--- config.mk ---
export PLATFORM = ihp-sg13g2
export DESIGN_NAME = ahb_arbiter_rr_flat
export DESIGN_NICKNAME = d
export VERILOG_FILES = /design/src/rtl/ahb_arbiter_rr_if.sv /design/src/rtl/ahb_arbiter_rr.sv /design/src/flat_wrapper.sv
export SDC_FILE = /design/constraint.sdc
export NUM_CORES = 1
export LEC_CHECK = 0
export BUFFER_PORTS_ARGS = -buffer_cell sg13g2_buf_2
export CORE_ASPECT_RATIO = 1.5
export CORE_MARGIN = 20
export CORE_UTILIZATION = 30
export CTS_CLUSTER_DIAMETER = 120
export DETAILED_ROUTE_END_ITERATION = 16
export PLACE_DENSITY = 0.56
export SLEW_MARGIN = 10
export SYNTH_ARGS = -nofsm -noshare
export SYNTH_HDL_FRONTEND = slang
export SYNTH_SLANG_ARGS = --single-unit
--- constraint.sdc ---
create_clock -name clk -period 3.5 [get_ports clk]
set_input_delay 0.35 -clock clk [delete_from_list [all_inputs] [get_ports clk]]
set_output_delay 0.35 -clock clk [all_outputs]
set_load 0.03 [all_outputs]
--- src/rtl/ahb_arbiter_rr_if.sv ---
// ahb_arbiter_rr_if: AHB arbitration bundle (requests, owner transfer status, grant outputs)
interface ahb_arbiter_rr_if #(parameter int N = 4);
   localparam int MW = $clog2(N);
   logic [N-1:0] hbusreq, hlock, hsplit, hgrant;
   logic [1:0] htrans, hresp;
   logic [2:0] hburst;
   logic hready, hmastlock;
   logic [MW-1:0] hmaster;
   modport master (input hbusreq, hlock, htrans, hburst, hready, hresp, hsplit,
                   output hgrant, hmaster, hmastlock);
   modport slave (output hbusreq, hlock, htrans, hburst, hready, hresp, hsplit,
                  input hgrant, hmaster, hmastlock);
endinterface

--- src/rtl/ahb_arbiter_rr.sv ---
// ahb_arbiter_rr: round-robin AHB arbiter honouring bursts, locks and SPLIT masking.
// Define AHB_ARB_FIXED_PRIO_EN to pick the lowest-index eligible master instead.
module ahb_arbiter_rr #(
   parameter int NO_OF_MASTERS = 4,
   parameter int DEFAULT_MASTER = 0
) (
   input logic clk,
   input logic rst_n,
   ahb_arbiter_rr_if.master bus
);
   localparam int N = NO_OF_MASTERS;
   localparam int MW = $clog2(N);
   localparam logic [MW-1:0] DEF = MW'(DEFAULT_MASTER);
   logic [N-1:0] split_mask, set_vec, eligible;
   logic [3:0] beat_cnt, beat_load;
   logic [MW-1:0] gnt_idx, win;
   logic split_set, fixed_burst, last_beat, arb_pt, hold, update;
   assign split_set = bus.hready && bus.hresp == 2'd3;
   assign set_vec = split_set ? N'(1) << bus.hmaster : '0;
   assign eligible = bus.hbusreq & ~(split_mask | set_vec);
   assign fixed_burst = bus.hburst[2:1] != 2'd0;
   assign beat_load = bus.hburst[2:1] == 2'd0 ? 4'd0 :
                      bus.hburst[2:1] == 2'd1 ? 4'd3 :
                      bus.hburst[2:1] == 2'd2 ? 4'd7 : 4'd15;
   assign last_beat = bus.htrans == 2'd3 && fixed_burst && beat_cnt == 4'd1;
   assign arb_pt = bus.hready && (bus.htrans == 2'd0 ||
                   (bus.htrans == 2'd2 && bus.hburst == 3'd0) || last_beat ||
                   (bus.htrans[1] && bus.hburst == 3'd1 && !bus.hbusreq[bus.hmaster]));
   // a SPLIT response overrides both lock retention and remaining beats
   assign hold = !split_set && bus.hlock[gnt_idx];
   assign update = (arb_pt || split_set) && !hold;
`ifdef AHB_ARB_FIXED_PRIO_EN
   always_comb begin
      win = DEF;
      for (int k = N - 1; k >= 0; k--)
         if (eligible[MW'(k)]) win = MW'(k);
   end
`else
   logic [MW-1:0] rr_ptr, j;
   logic found;
   always_comb begin
      win = DEF;
      found = 1'b0;
      j = '0;
      for (int k = N; k >= 1; k--) begin
         j = MW'((int'(rr_ptr) + k) % N);
         if (eligible[j]) begin
            win = j;
            found = 1'b1;
         end
      end
   end
   always_ff @(posedge clk or negedge rst_n)
      if (!rst_n) rr_ptr <= DEF;
      else if (update && found) rr_ptr <= win;
`endif
   always_ff @(posedge clk or negedge rst_n)
      if (!rst_n) begin
         bus.hgrant <= N'(1) << DEF;
         gnt_idx <= DEF;
         bus.hmaster <= DEF;
         bus.hmastlock <= 1'b0;
         split_mask <= '0;
         beat_cnt <= '0;
      end else begin
         split_mask <= (split_mask & ~bus.hsplit) | set_vec;
         if (bus.hready && bus.htrans == 2'd2) beat_cnt <= beat_load;
         else if (bus.hready && bus.htrans == 2'd3 && beat_cnt != 4'd0) beat_cnt <= beat_cnt - 4'd1;
         if (update) begin
            gnt_idx <= win;
            bus.hgrant <= N'(1) << win;
         end
         if (bus.hready) begin
            bus.hmaster <= gnt_idx;
            bus.hmastlock <= bus.hlock[gnt_idx];
         end
      end
endmodule

--- src/flat_wrapper.sv ---
// flat-port wrapper written by rule: the top's interface ports become plain ports
module ahb_arbiter_rr_flat 
#(
   parameter int NO_OF_MASTERS = 4,
   parameter int DEFAULT_MASTER = 0
)
  (clk, rst_n, bus_hbusreq, bus_hlock, bus_htrans, bus_hburst, bus_hready, bus_hresp, bus_hsplit, bus_hgrant, bus_hmaster, bus_hmastlock);
  ahb_arbiter_rr_if #(.N((4))) bus_i ();
  input logic clk;
  input logic rst_n;
  input wire logic [$bits(bus_i.hbusreq)-1:0] bus_hbusreq;
  input wire logic [$bits(bus_i.hlock)-1:0] bus_hlock;
  input wire logic [$bits(bus_i.htrans)-1:0] bus_htrans;
  input wire logic [$bits(bus_i.hburst)-1:0] bus_hburst;
  input wire logic [$bits(bus_i.hready)-1:0] bus_hready;
  input wire logic [$bits(bus_i.hresp)-1:0] bus_hresp;
  input wire logic [$bits(bus_i.hsplit)-1:0] bus_hsplit;
  output wire logic [$bits(bus_i.hgrant)-1:0] bus_hgrant;
  output wire logic [$bits(bus_i.hmaster)-1:0] bus_hmaster;
  output wire logic [$bits(bus_i.hmastlock)-1:0] bus_hmastlock;
  assign bus_i.hbusreq = bus_hbusreq;
  assign bus_i.hlock = bus_hlock;
  assign bus_i.htrans = bus_htrans;
  assign bus_i.hburst = bus_hburst;
  assign bus_i.hready = bus_hready;
  assign bus_i.hresp = bus_hresp;
  assign bus_i.hsplit = bus_hsplit;
  assign bus_hgrant = bus_i.hgrant;
  assign bus_hmaster = bus_i.hmaster;
  assign bus_hmastlock = bus_i.hmastlock;
  ahb_arbiter_rr #(.NO_OF_MASTERS(NO_OF_MASTERS), .DEFAULT_MASTER(DEFAULT_MASTER)) u_core (.clk(clk), .rst_n(rst_n), .bus(bus_i));
endmodule
==> qor.txt, run 1 <==
status = complete, no violations
CP max FO = 8
setup TNS = 0 ns
iteration count of the initial detailed-routing pass = 4
Critical Path RT = 3.57 ns
Layout Cells excl Fill = 175
Worst Skew = 0.00843 ns
Final Net Count = 198
DRT iter0 DRCs = 58
global placer's final weighted congestion = 0.507
Max stage delay on crit path = 0.30 ns
Slew Viols, Final = 0
Post-CTS Setup Repair Bufs = 0
design internal power = 0.557 mW
Peak VDD IR = 1510 µV
total track usage = 0.0426
latest clock arrival within the worst-skew pair = 0.19 ns
start point of the critical path = u_core.bus.hmaster[0]
cell chain of the critical path = mux4_1, nand2_1, a221oi_1, nand3b_1, buf_1, and2_1, a21o_1
Top Family by Delay on Critical Path = simple AND/OR/NAND/NOR gates
final hold violations = 0
clock power share = 0.130
top-area cell type share of the netlist area = 0.429
top-count cell post-synth = o21ai_1
Initial Utilization = 0.319
# resized after CTS = 0
register area share after synthesis = 0.429
max layer used = Metal4
Synth Instances = 141
switch share = 0.295
fin crit period = 1.42 ns
Total Wirelength = 4.64 mm
PD cells = 322 nW/µm²
dominant cell type by area after synthesis = dfrbpq_1
number of buffers added on ports = 28
clock sink count = 19
wire length on Metal2 = 2.56 mm
Crit path buffers/inverters = 1
Distinct cells, synth = 27
WHS Path Cells = 2
DR vias = 1140
antenna violations before repair = 0
Die X = 109 µm
startpoint class of the critical path = flip-flop
Placeable Area = 6790 µm²
Die Ht = 144 µm
Clk Tree Root Cell = buf_4
num tapcells = 0
total gr overflow = 0
max-fanout violation count = 0
RR Startpoint = u_core.bus.hmaster[0]
top cells by area, synth = dfrbpq_1, o21ai_1, nand2_1, nand2b_1, a21oi_1
DP HPWL = 3.82 mm
H-tree levels = 2
worst path arrival time = 1.50 ns
Flop pwr share = 0.563
Final period util = 0.407
Rows = 26
headroom to the max-slew limit = 0.886
Combinational Power Share = 0.307
CP endpoint kind = flip-flop
dpl cells = 169
register bit total from synthesis = 19
number of synthesis warnings = 1
Net Switching = 0.233 mW
Crit. path cell count = 7
first-pass GRT wire length = 7.34 mm
R2R Setup Slk = 2.08 ns
Reg clk slew, reported paths = 0.04 ns
largest net degree at the start of global routing = 9
wire length on Metal3 = 1.83 mm
Design Power = 0.791 mW
Metal4 routed WL = 251 µm
unrepaired setup endpoints after global routing = no
cells on worst reg2reg path = 7
antenna cells = 0
endpoints failing setup = 0
Antenna Nets Post-Route = 0
Top FF cell, synth = dfrbpq_1
Die ar. = 15800 µm²
Post-synth top cells = o21ai_1, dfrbpq_1, nand2_1, nand2b_1, a21oi_1
R2R Path End = u_core.bus.hgrant[1]
CTS tree = built
cell area after synthesis = 2170 µm²
Hold/Removal Path Class = reg2reg
fmax = 0.703 GHz
hold_buf cts = 0
Vias per Instance = 6.51
CTS buffer count = 5
share of cells above drive strength 1 = 0.200
kind of critical path = reg2reg
DRC viols = 0
syn_nets = 163
number of global-route vias before repair = 1124
Tightest Pin Transition = 0.286 ns
area delta synth->final = 13.4%
crit path to = u_core.bus.hgrant[1]
IO Pins = 29
slowest CP cell = dfrbpq_1
Maximum Capacitance Violations = 0
routed len/inst = 26.5 µm
clk buf depth = 2
syn_area_per_cell = 15.4 µm²
leak pwr = 276 nW
-- final cells by class --
class | instances | area (µm²)
fillers | 475 | 4330
multi-input cells | 109 | 1120
flip-flops and latches | 19 | 931
repair buffers | 33 | 290
clock buffers | 5 | 72.6
inverters | 8 | 43.5
clock inverters | 1 | 5.44
-- metrics by stage --
stage | setup slack [ns] | utilization | area (µm²) | hold WS [ns]
2_1_floorplan | 2.26 | - | 2170 | 0.267
3_3_place_gp | 2.00 | 0.350 | 2380 | 0.283
3_5_place_dp | 1.98 | 0.350 | 2380 | 0.280
4_1_cts | 2.09 | 0.362 | 2460 | 0.299
5_1_grt | 1.99 | 0.362 | 2460 | 0.297
6_report | 2.08 | 0.362 | 2460 | 0.297
-- logic make-up after synthesis --
logic type,count (synthesis),synth area share
AO/OA/AOI/OAI,42,0.192
buffers and inverters,13,0.0561
flip-flops,19,0.429
multiplexers,5,0.0603
AND/OR/NAND/NOR,62,0.262
-- routing by layer --
metal | vias to the layer above | track usage
Metal1 | 590 | -
Metal2 | 506 | 0.118
Metal3 | 44 | 0.0601
Metal4 | 0 | 0
Metal5 | - | 0
-- worst min path at each step --
stage                                     from  slack (ns)              endpoint
after global placement    u_core.split_mask[2]        0.28  u_core.split_mask[2]
after detailed placement  u_core.bus.hgrant[3]        0.28  u_core.bus.hgrant[3]
after CTS                        bus_hsplit[0]        0.30  u_core.split_mask[0]
after global routing             bus_hsplit[0]        0.30  u_core.split_mask[0]
final                     u_core.bus.hgrant[3]        0.30  u_core.bus.hgrant[3]
after floorplan           u_core.split_mask[2]        0.27  u_core.split_mask[2]
-- state kept, by name, summed over array words and instances (netlist names) --
| name | count |
|---|---|
| u_core.beat_cnt | 4 |
| u_core.bus.hgrant | 4 |
| u_core.split_mask | 4 |
| u_core.bus.hmaster | 2 |
| u_core.gnt_idx | 2 |
| u_core.rr_ptr | 2 |
| u_core.bus.hmastlock | 1 |
-- layout by cell type (no fill, tap or decap), drive strengths merged --
cell type  count
o21ai         21
nand3          5
a21oi          9
a221oi         3
a22oi          7
nor3           4
inv            9
nand3b         2
dfrbpq        19
nor4           1
mux2           3
nand2b        11
buf           38
mux4           2
and3           1
nor2b          4
and2           3
nor2           8
and4           2
nand4          2
nand2         17
or3            2
a21o           2
-- power by group through the flow --
| stage | Combinational (mW) | Sequential, mW | Clock (mW) |
|---|---|---|---|
| 2_1_floorplan | 0.165 | 0.456 | 0 |
| 3_3_place_gp | 0.243 | 0.449 | 0 |
| 3_5_place_dp | 0.244 | 0.451 | 0 |
| 4_1_cts | 0.246 | 0.447 | 0.105 |
| 5_1_grt | 0.269 | 0.455 | 0.114 |
| 6_report | 0.243 | 0.446 | 0.103 |
-- worst reg2reg max path, stage by stage, from the launching register on --
cell and delay [ns]:
dfrbpq_1 0.30, mux4_1 0.30, nand2_1 0.05, a221oi_1 0.06
nand3b_1 0.22, buf_1 0.18, and2_1 0.11, a21o_1 0.10
No activity file was read; power rests on OpenSTA's default activity.
==> inputs of run 2 (changes only) <==
clock period = 1.5 ns   (was 3.5 ns; I/O delays follow)
==> qor.txt, run 2 (same netlist as run 1, synthesis figures left out) <==
Slew Viols, Final = 0 (unchanged)
status = complete, no violations
Final Net Count = 201 (+1.5%)
Vias per Instance = 6.43 (-1.3%)
cells on worst reg2reg path = 7 (unchanged)
Total Wirelength = 4.64 mm (unchanged)
max-fanout violation count = 0 (unchanged)
total gr overflow = 0 (unchanged)
Metal2 Track Usage GR = 0.115 (-0.00298)
Combinational Power Share = 0.315 (+0.008)
Final period util = 0.895 (+0.489)
clk buf depth = 2 (unchanged)
kind of critical path = reg2reg
design internal power = 1.30 mW (+130%)
share of cells above drive strength 1 = 0.202 (+0.00225)
Net Switching = 0.548 mW (+130%)
setup TNS = 0 ns (unchanged)
top flop regs = u_core.beat_cnt (4), u_core.bus.hgrant (4), u_core.split_mask (4)
Flop pwr share = 0.557 (-0.006)
final-layout fill cell count = 457 (-3.8%)
Maximum Capacitance Violations = 0 (unchanged)
Reg clk slew, reported paths = 0.04 ns (about the same)
latest clock arrival within the worst-skew pair = 0.19 ns (about the same)
largest net degree at the start of global routing = 9 (unchanged)
Die X = 109 µm (unchanged)
CP max FO = 6 (-2)
Critical Path RT = 1.55 ns (-2.02 ns)
number of global-route vias before repair = 1102 (-2.0%)
Metal3 Usage GRT = 0.0592 (-0.000901)
fin crit period = 1.34 ns (-0.0803 ns)
area delta synth->final = 14.5%
Die Ht = 144 µm (unchanged)
footprint of the multi-input gates = 1120 µm² (unchanged)
most frequent cells in the layout = buf_2, o21ai_1, dfrbpq_1
global placer's final weighted congestion = 0.507 (unchanged)
Register Area = 931 µm² (unchanged)
final hold violations = 0 (unchanged)
Metal4 Use GR = 0 (unchanged)
endpoints failing setup = 0 (unchanged)
Die ar. = 15800 µm² (unchanged)
headroom to the max-slew limit = 0.900 (+0.0136)
total track usage = 0.0417 (-0.000902)
design area = 2480 µm² (+0.96%)
iteration count of the initial detailed-routing pass = 4 (unchanged)
antenna violations before repair = 0 (unchanged)
clock sink count = 19 (unchanged)
final setup margin = 0.157 ns (-1.92 ns)
Clk Tree Root Cell = buf_4
DRT iter0 DRCs = 83 (+43%)
CTS buffer count = 5 (unchanged)
antenna cells = 0 (unchanged)
DP Area = 2390 µm² (+0.30%)
switch share = 0.296 (+0.000778)
PD cells = 747 nW/µm² (+130%)
DRC viols = 0 (unchanged)
clock power share = 0.128 (-0.002)
fmax = 0.745 GHz (+6.0%)
first-pass GRT wire length = 7.29 mm (-0.68%)
DR vias = 1145 (+0.44%)
Initial Utilization = 0.319 (unchanged)
unrepaired setup endpoints after global routing = no
routed len/inst = 26.1 µm (-1.7%)
CP endpoint kind = flip-flop
Design Power = 1.85 mW (+130%)
Peak VDD IR = 3650 µV (+140%)
CTS tree = built
num tapcells = 0 (unchanged)
Placeable Area = 6790 µm² (unchanged)
worst path arrival time = 1.39 ns (-0.11 ns)
H-tree levels = 2 (unchanged)
Tightest Pin Transition = 0.251 ns (-0.0341 ns)
leak pwr = 279 nW (+1.1%)
startpoint class of the critical path = flip-flop
IO Pins = 29 (unchanged)
commonest non-fill, non-tap cell in the layout = buf_2
WHS Path Cells = 2 (unchanged)
Antenna Nets Post-Route = 0 (unchanged)
pre-CTS worst setup slack = 0.159 ns (-1.82 ns)
number of buffers added on ports = 28 (unchanged)
DP HPWL = 3.81 mm (-0.25%)
Hold/Removal Path Class = in2reg
Worst Skew = 0.00510 ns (-0.00333 ns)
grt peak-use layer = Metal2
Rows = 26 (unchanged)
## run 2: changes by cell type in the layout (fill, tap and decap cells not counted)
cell,delta
buf_1,+2
buf_2,+1
## run 2: per-stage QoR
stage               std cells  utilization  hold slack, ns
finish                    178        0.365          0.0954
global route              178        0.365          0.0884
floorplan                 141            -           0.223
global placement          170        0.351           0.278
CTS                       176        0.363          0.0928
detailed placement        170        0.351           0.281
## run 2: power by group through the flow
| stage | Sequential [mW] | Clock, mW | Combinational [mW] |
|---|---|---|---|
| after floorplan | 1.06 | 0 | 0.384 |
| after global placement | 1.04 | 0 | 0.575 |
| after detailed placement | 1.04 | 0 | 0.581 |
| after CTS | 1.04 | 0.248 | 0.586 |
| after global routing | 1.05 | 0.265 | 0.641 |
| final | 1.03 | 0.237 | 0.585 |
## run 2: metal layers
layer,share of wire,up-vias,wire (µm)
Metal1,-,598,-
Metal2,0.57,523,2640
Metal5,0,-,0
Metal4,0.020,0,91
Metal3,0.41,24,1910
## run 2: final cells by class
cell class	instances	share of cell area
clock inverters	1	0.00219
repair buffers	36	0.126
flip-flops and latches	19	0.375
multi-input cells	109	0.450
inverters	8	0.0175
clock buffers	5	0.0292
## run 2: final timing paths
path	from	endpoint	slack, ns
max in group asynchronous	rst_n	u_core.bus.hgrant[3]	1.04
hold reg to reg	u_core.split_mask[2]	u_core.split_mask[2]	0.30
min in group asynchronous	rst_n	u_core.gnt_idx[1]	0.16
hold / removal	bus_hsplit[0]	u_core.split_mask[0]	0.1
setup / recovery	u_core.bus.hmaster[0]	u_core.bus.hgrant[3]	0.16
setup reg to reg	u_core.bus.hmaster[0]	u_core.bus.hgrant[3]	0.16
## run 2: critical path, cell delays in order (launching register included)
cell and delay (ns):
dfrbpq_1 0.22, buf_1 0.16, inv_1 0.15, mux2_1 0.17
a22oi_1 0.11, a21oi_1 0.14, nand2b_1 0.14, o21ai_1 0.12
## run 2: repair_timing
item,in CTS,in global routing
hold buffers,0,0
setup endpoints to repair,0,1
setup buffers,0,2
gates resized for setup,0,0
==> inputs of run 3 (changes only) <==
PLACE_DENSITY = 0.6   (was 0.56)
==> qor.txt, run 3 (same netlist as run 1, synthesis figures left out) <==
status = complete, no violations
hold_buf cts = 0 (unchanged)
Die X = 109 µm (unchanged)
commonest non-fill, non-tap cell in the layout = buf_2
Initial Utilization = 0.319 (unchanged)
Peak VDD IR = 2530 µV (-31%)
kind of critical path = reg2reg
cell mode on critical path = a22oi_1
Slew Viols, Final = 0 (unchanged)
R2R Path End = u_core.bus.hgrant[0]
max layer used = Metal5
Crit path buffers/inverters = 0 (-2)
unrepaired setup endpoints after global routing = no
crit path to = u_core.bus.hgrant[0]
Vias per Instance = 6.47 (+0.56%)
number of global-route vias before repair = 1152 (+4.5%)
most frequent cells in the layout = buf_2, o21ai_1, dfrbpq_1
Worst Skew = 0.00491 ns (-0.000195 ns)
Tightest Pin Transition = 0.288 ns (+0.0361 ns)
latest clock arrival within the worst-skew pair = 0.19 ns (about the same)
setup TNS = 0 ns (unchanged)
first-pass GRT wire length = 7.35 mm (+0.89%)
CTS tree = built
share of cells above drive strength 1 = 0.203 (+0.00114)
RR Startpoint = u_core.bus.hmaster[0]
Final period util = 0.885 (-0.0100)
headroom to the max-slew limit = 0.885 (-0.0144)
design area = 2470 µm² (-0.29%)
final hold violations = 0 (unchanged)
Critical Path RT = 1.56 ns (about the same)
Total Wirelength = 4.66 mm (+0.47%)
DP Area = 2380 µm² (-0.23%)
number of buffers added on ports = 28 (unchanged)
CP max FO = 8 (+2)
Metal4 routed WL = 161 µm (+77%)
slowest CP cell = nand4_1
Hold/Removal Path Class = in2reg
R2R Setup Slk = 0.17 ns (+0.02 ns)
cells on worst reg2reg path = 6 (-1)
dpl cells = 169 (-0.59%)
area delta synth->final = 14.1%
Max stage delay on crit path = 0.30 ns (+0.08 ns)
clock sink count = 19 (unchanged)
total gr overflow = 0 (unchanged)
antenna cells = 0 (unchanged)
endpoints failing setup = 0 (unchanged)
IO Pins = 29 (unchanged)
Top Family by Delay on Critical Path = simple AND/OR/NAND/NOR gates
PD cells = 747 nW/µm² (about the same)
DRT iter0 DRCs = 104 (+25%)
DP HPWL = 3.80 mm (-0.31%)
antenna violations before repair = 0 (unchanged)
largest net degree at the start of global routing = 9 (unchanged)
Reg clk slew, reported paths = 0.04 ns (about the same)
Final Net Count = 200 (-0.50%)
max-fanout violation count = 0 (unchanged)
Layout Cells excl Fill = 177 (-0.56%)
Die ar. = 15800 µm² (unchanged)
Clk Tree Root Cell = buf_4
startpoint class of the critical path = flip-flop
DR vias = 1145 (unchanged)
fin crit period = 1.33 ns (-0.0151 ns)
final-layout fill cell count = 460 (+0.66%)
hold_sp = bus_hsplit[3]
num tapcells = 0 (unchanged)
Crit. path cell count = 6 (-1)
total track usage = 0.0422 (+0.000451)
H-tree levels = 2 (unchanged)
Die Ht = 144 µm (unchanged)
CP endpoint kind = flip-flop
start point of the critical path = u_core.bus.hmaster[0]
CTS buffer count = 5 (unchanged)
Antenna Nets Post-Route = 0 (unchanged)
fmax = 0.753 GHz (+1.1%)
global placer's final weighted congestion = 0.495 (-2.4%)
worst path arrival time = 1.39 ns (about the same)
Rows = 26 (unchanged)
wire length on Metal3 = 1.78 mm (-6.6%)
iteration count of the initial detailed-routing pass = 4 (unchanged)
Maximum Capacitance Violations = 0 (unchanged)
wire length on Metal2 = 2.71 mm (+2.8%)
top flop regs = u_core.beat_cnt (4), u_core.bus.hgrant (4), u_core.split_mask (4)
DRC viols = 0 (unchanged)
cell chain of the critical path = nand4_1, o21ai_1, nand2_1, a22oi_1, or3_1, a22oi_1
Final Core Density = 0.364 (-0.00107)
leak pwr = 277 nW (-0.75%)
Placeable Area = 6790 µm² (unchanged)
routed len/inst = 26.3 µm (+1.0%)
clk buf depth = 2 (unchanged)
-- run 3: cell types whose count changed in the layout (fill, tap and decap cells not counted), sizes merged --
cell / change
buf: -1
-- run 3: what timing repair did --
item / in CTS / in global routing
setup buffers: 0 / 2
resized for setup: 0 / 0
setup endpoints to repair: 0 / 1
-- run 3: area by class of cell --
class | instances | area, µm² | area share
Multi-Input combinational cell | 109 | 1120 | 0.451
Clock inverter | 1 | 5.44 | 0.00220
Clock buffer | 5 | 72.6 | 0.0293
Inverter | 8 | 43.5 | 0.0176
Sequential cell | 19 | 931 | 0.376
Timing Repair Buffer | 35 | 307 | 0.124
-- run 3: worst min path at each step --
stage / cells after the start / slack (ns) / end
3_3_place_gp: 2 / 0.28 / u_core.bus.hgrant[2]
2_1_floorplan: 1 / 0.22 / u_core.beat_cnt[1]
4_1_cts: 2 / 0.09 / u_core.split_mask[3]
6_report: 2 / 0.09 / u_core.split_mask[3]
5_1_grt: 2 / 0.09 / u_core.split_mask[3]
3_5_place_dp: 2 / 0.29 / u_core.bus.hgrant[3]
-- run 3: per-layer routing --
metal   vias to the layer above  GRT usage
Metal1                      593          -
Metal2                      520      0.119
Metal3                       30     0.0574
Metal4                        2          0
Metal5                        -          0
-- run 3: per-stage QoR --
step / worst slack (ns) / hold WS (ns) / power [mW]
detailed placement: 0.127 / 0.287 / 1.62
CTS: 0.122 / 0.0872 / 1.86
global placement: 0.180 / 0.280 / 1.61
finish: 0.172 / 0.0907 / 1.85
global route: 0.0519 / 0.0912 / 1.95
floorplan: 0.256 / 0.223 / 1.45
-- run 3: power by group --
part	switching, mW	internal [mW]
registers	0.122	0.917
clock network	0.115	0.124
logic	0.308	0.262
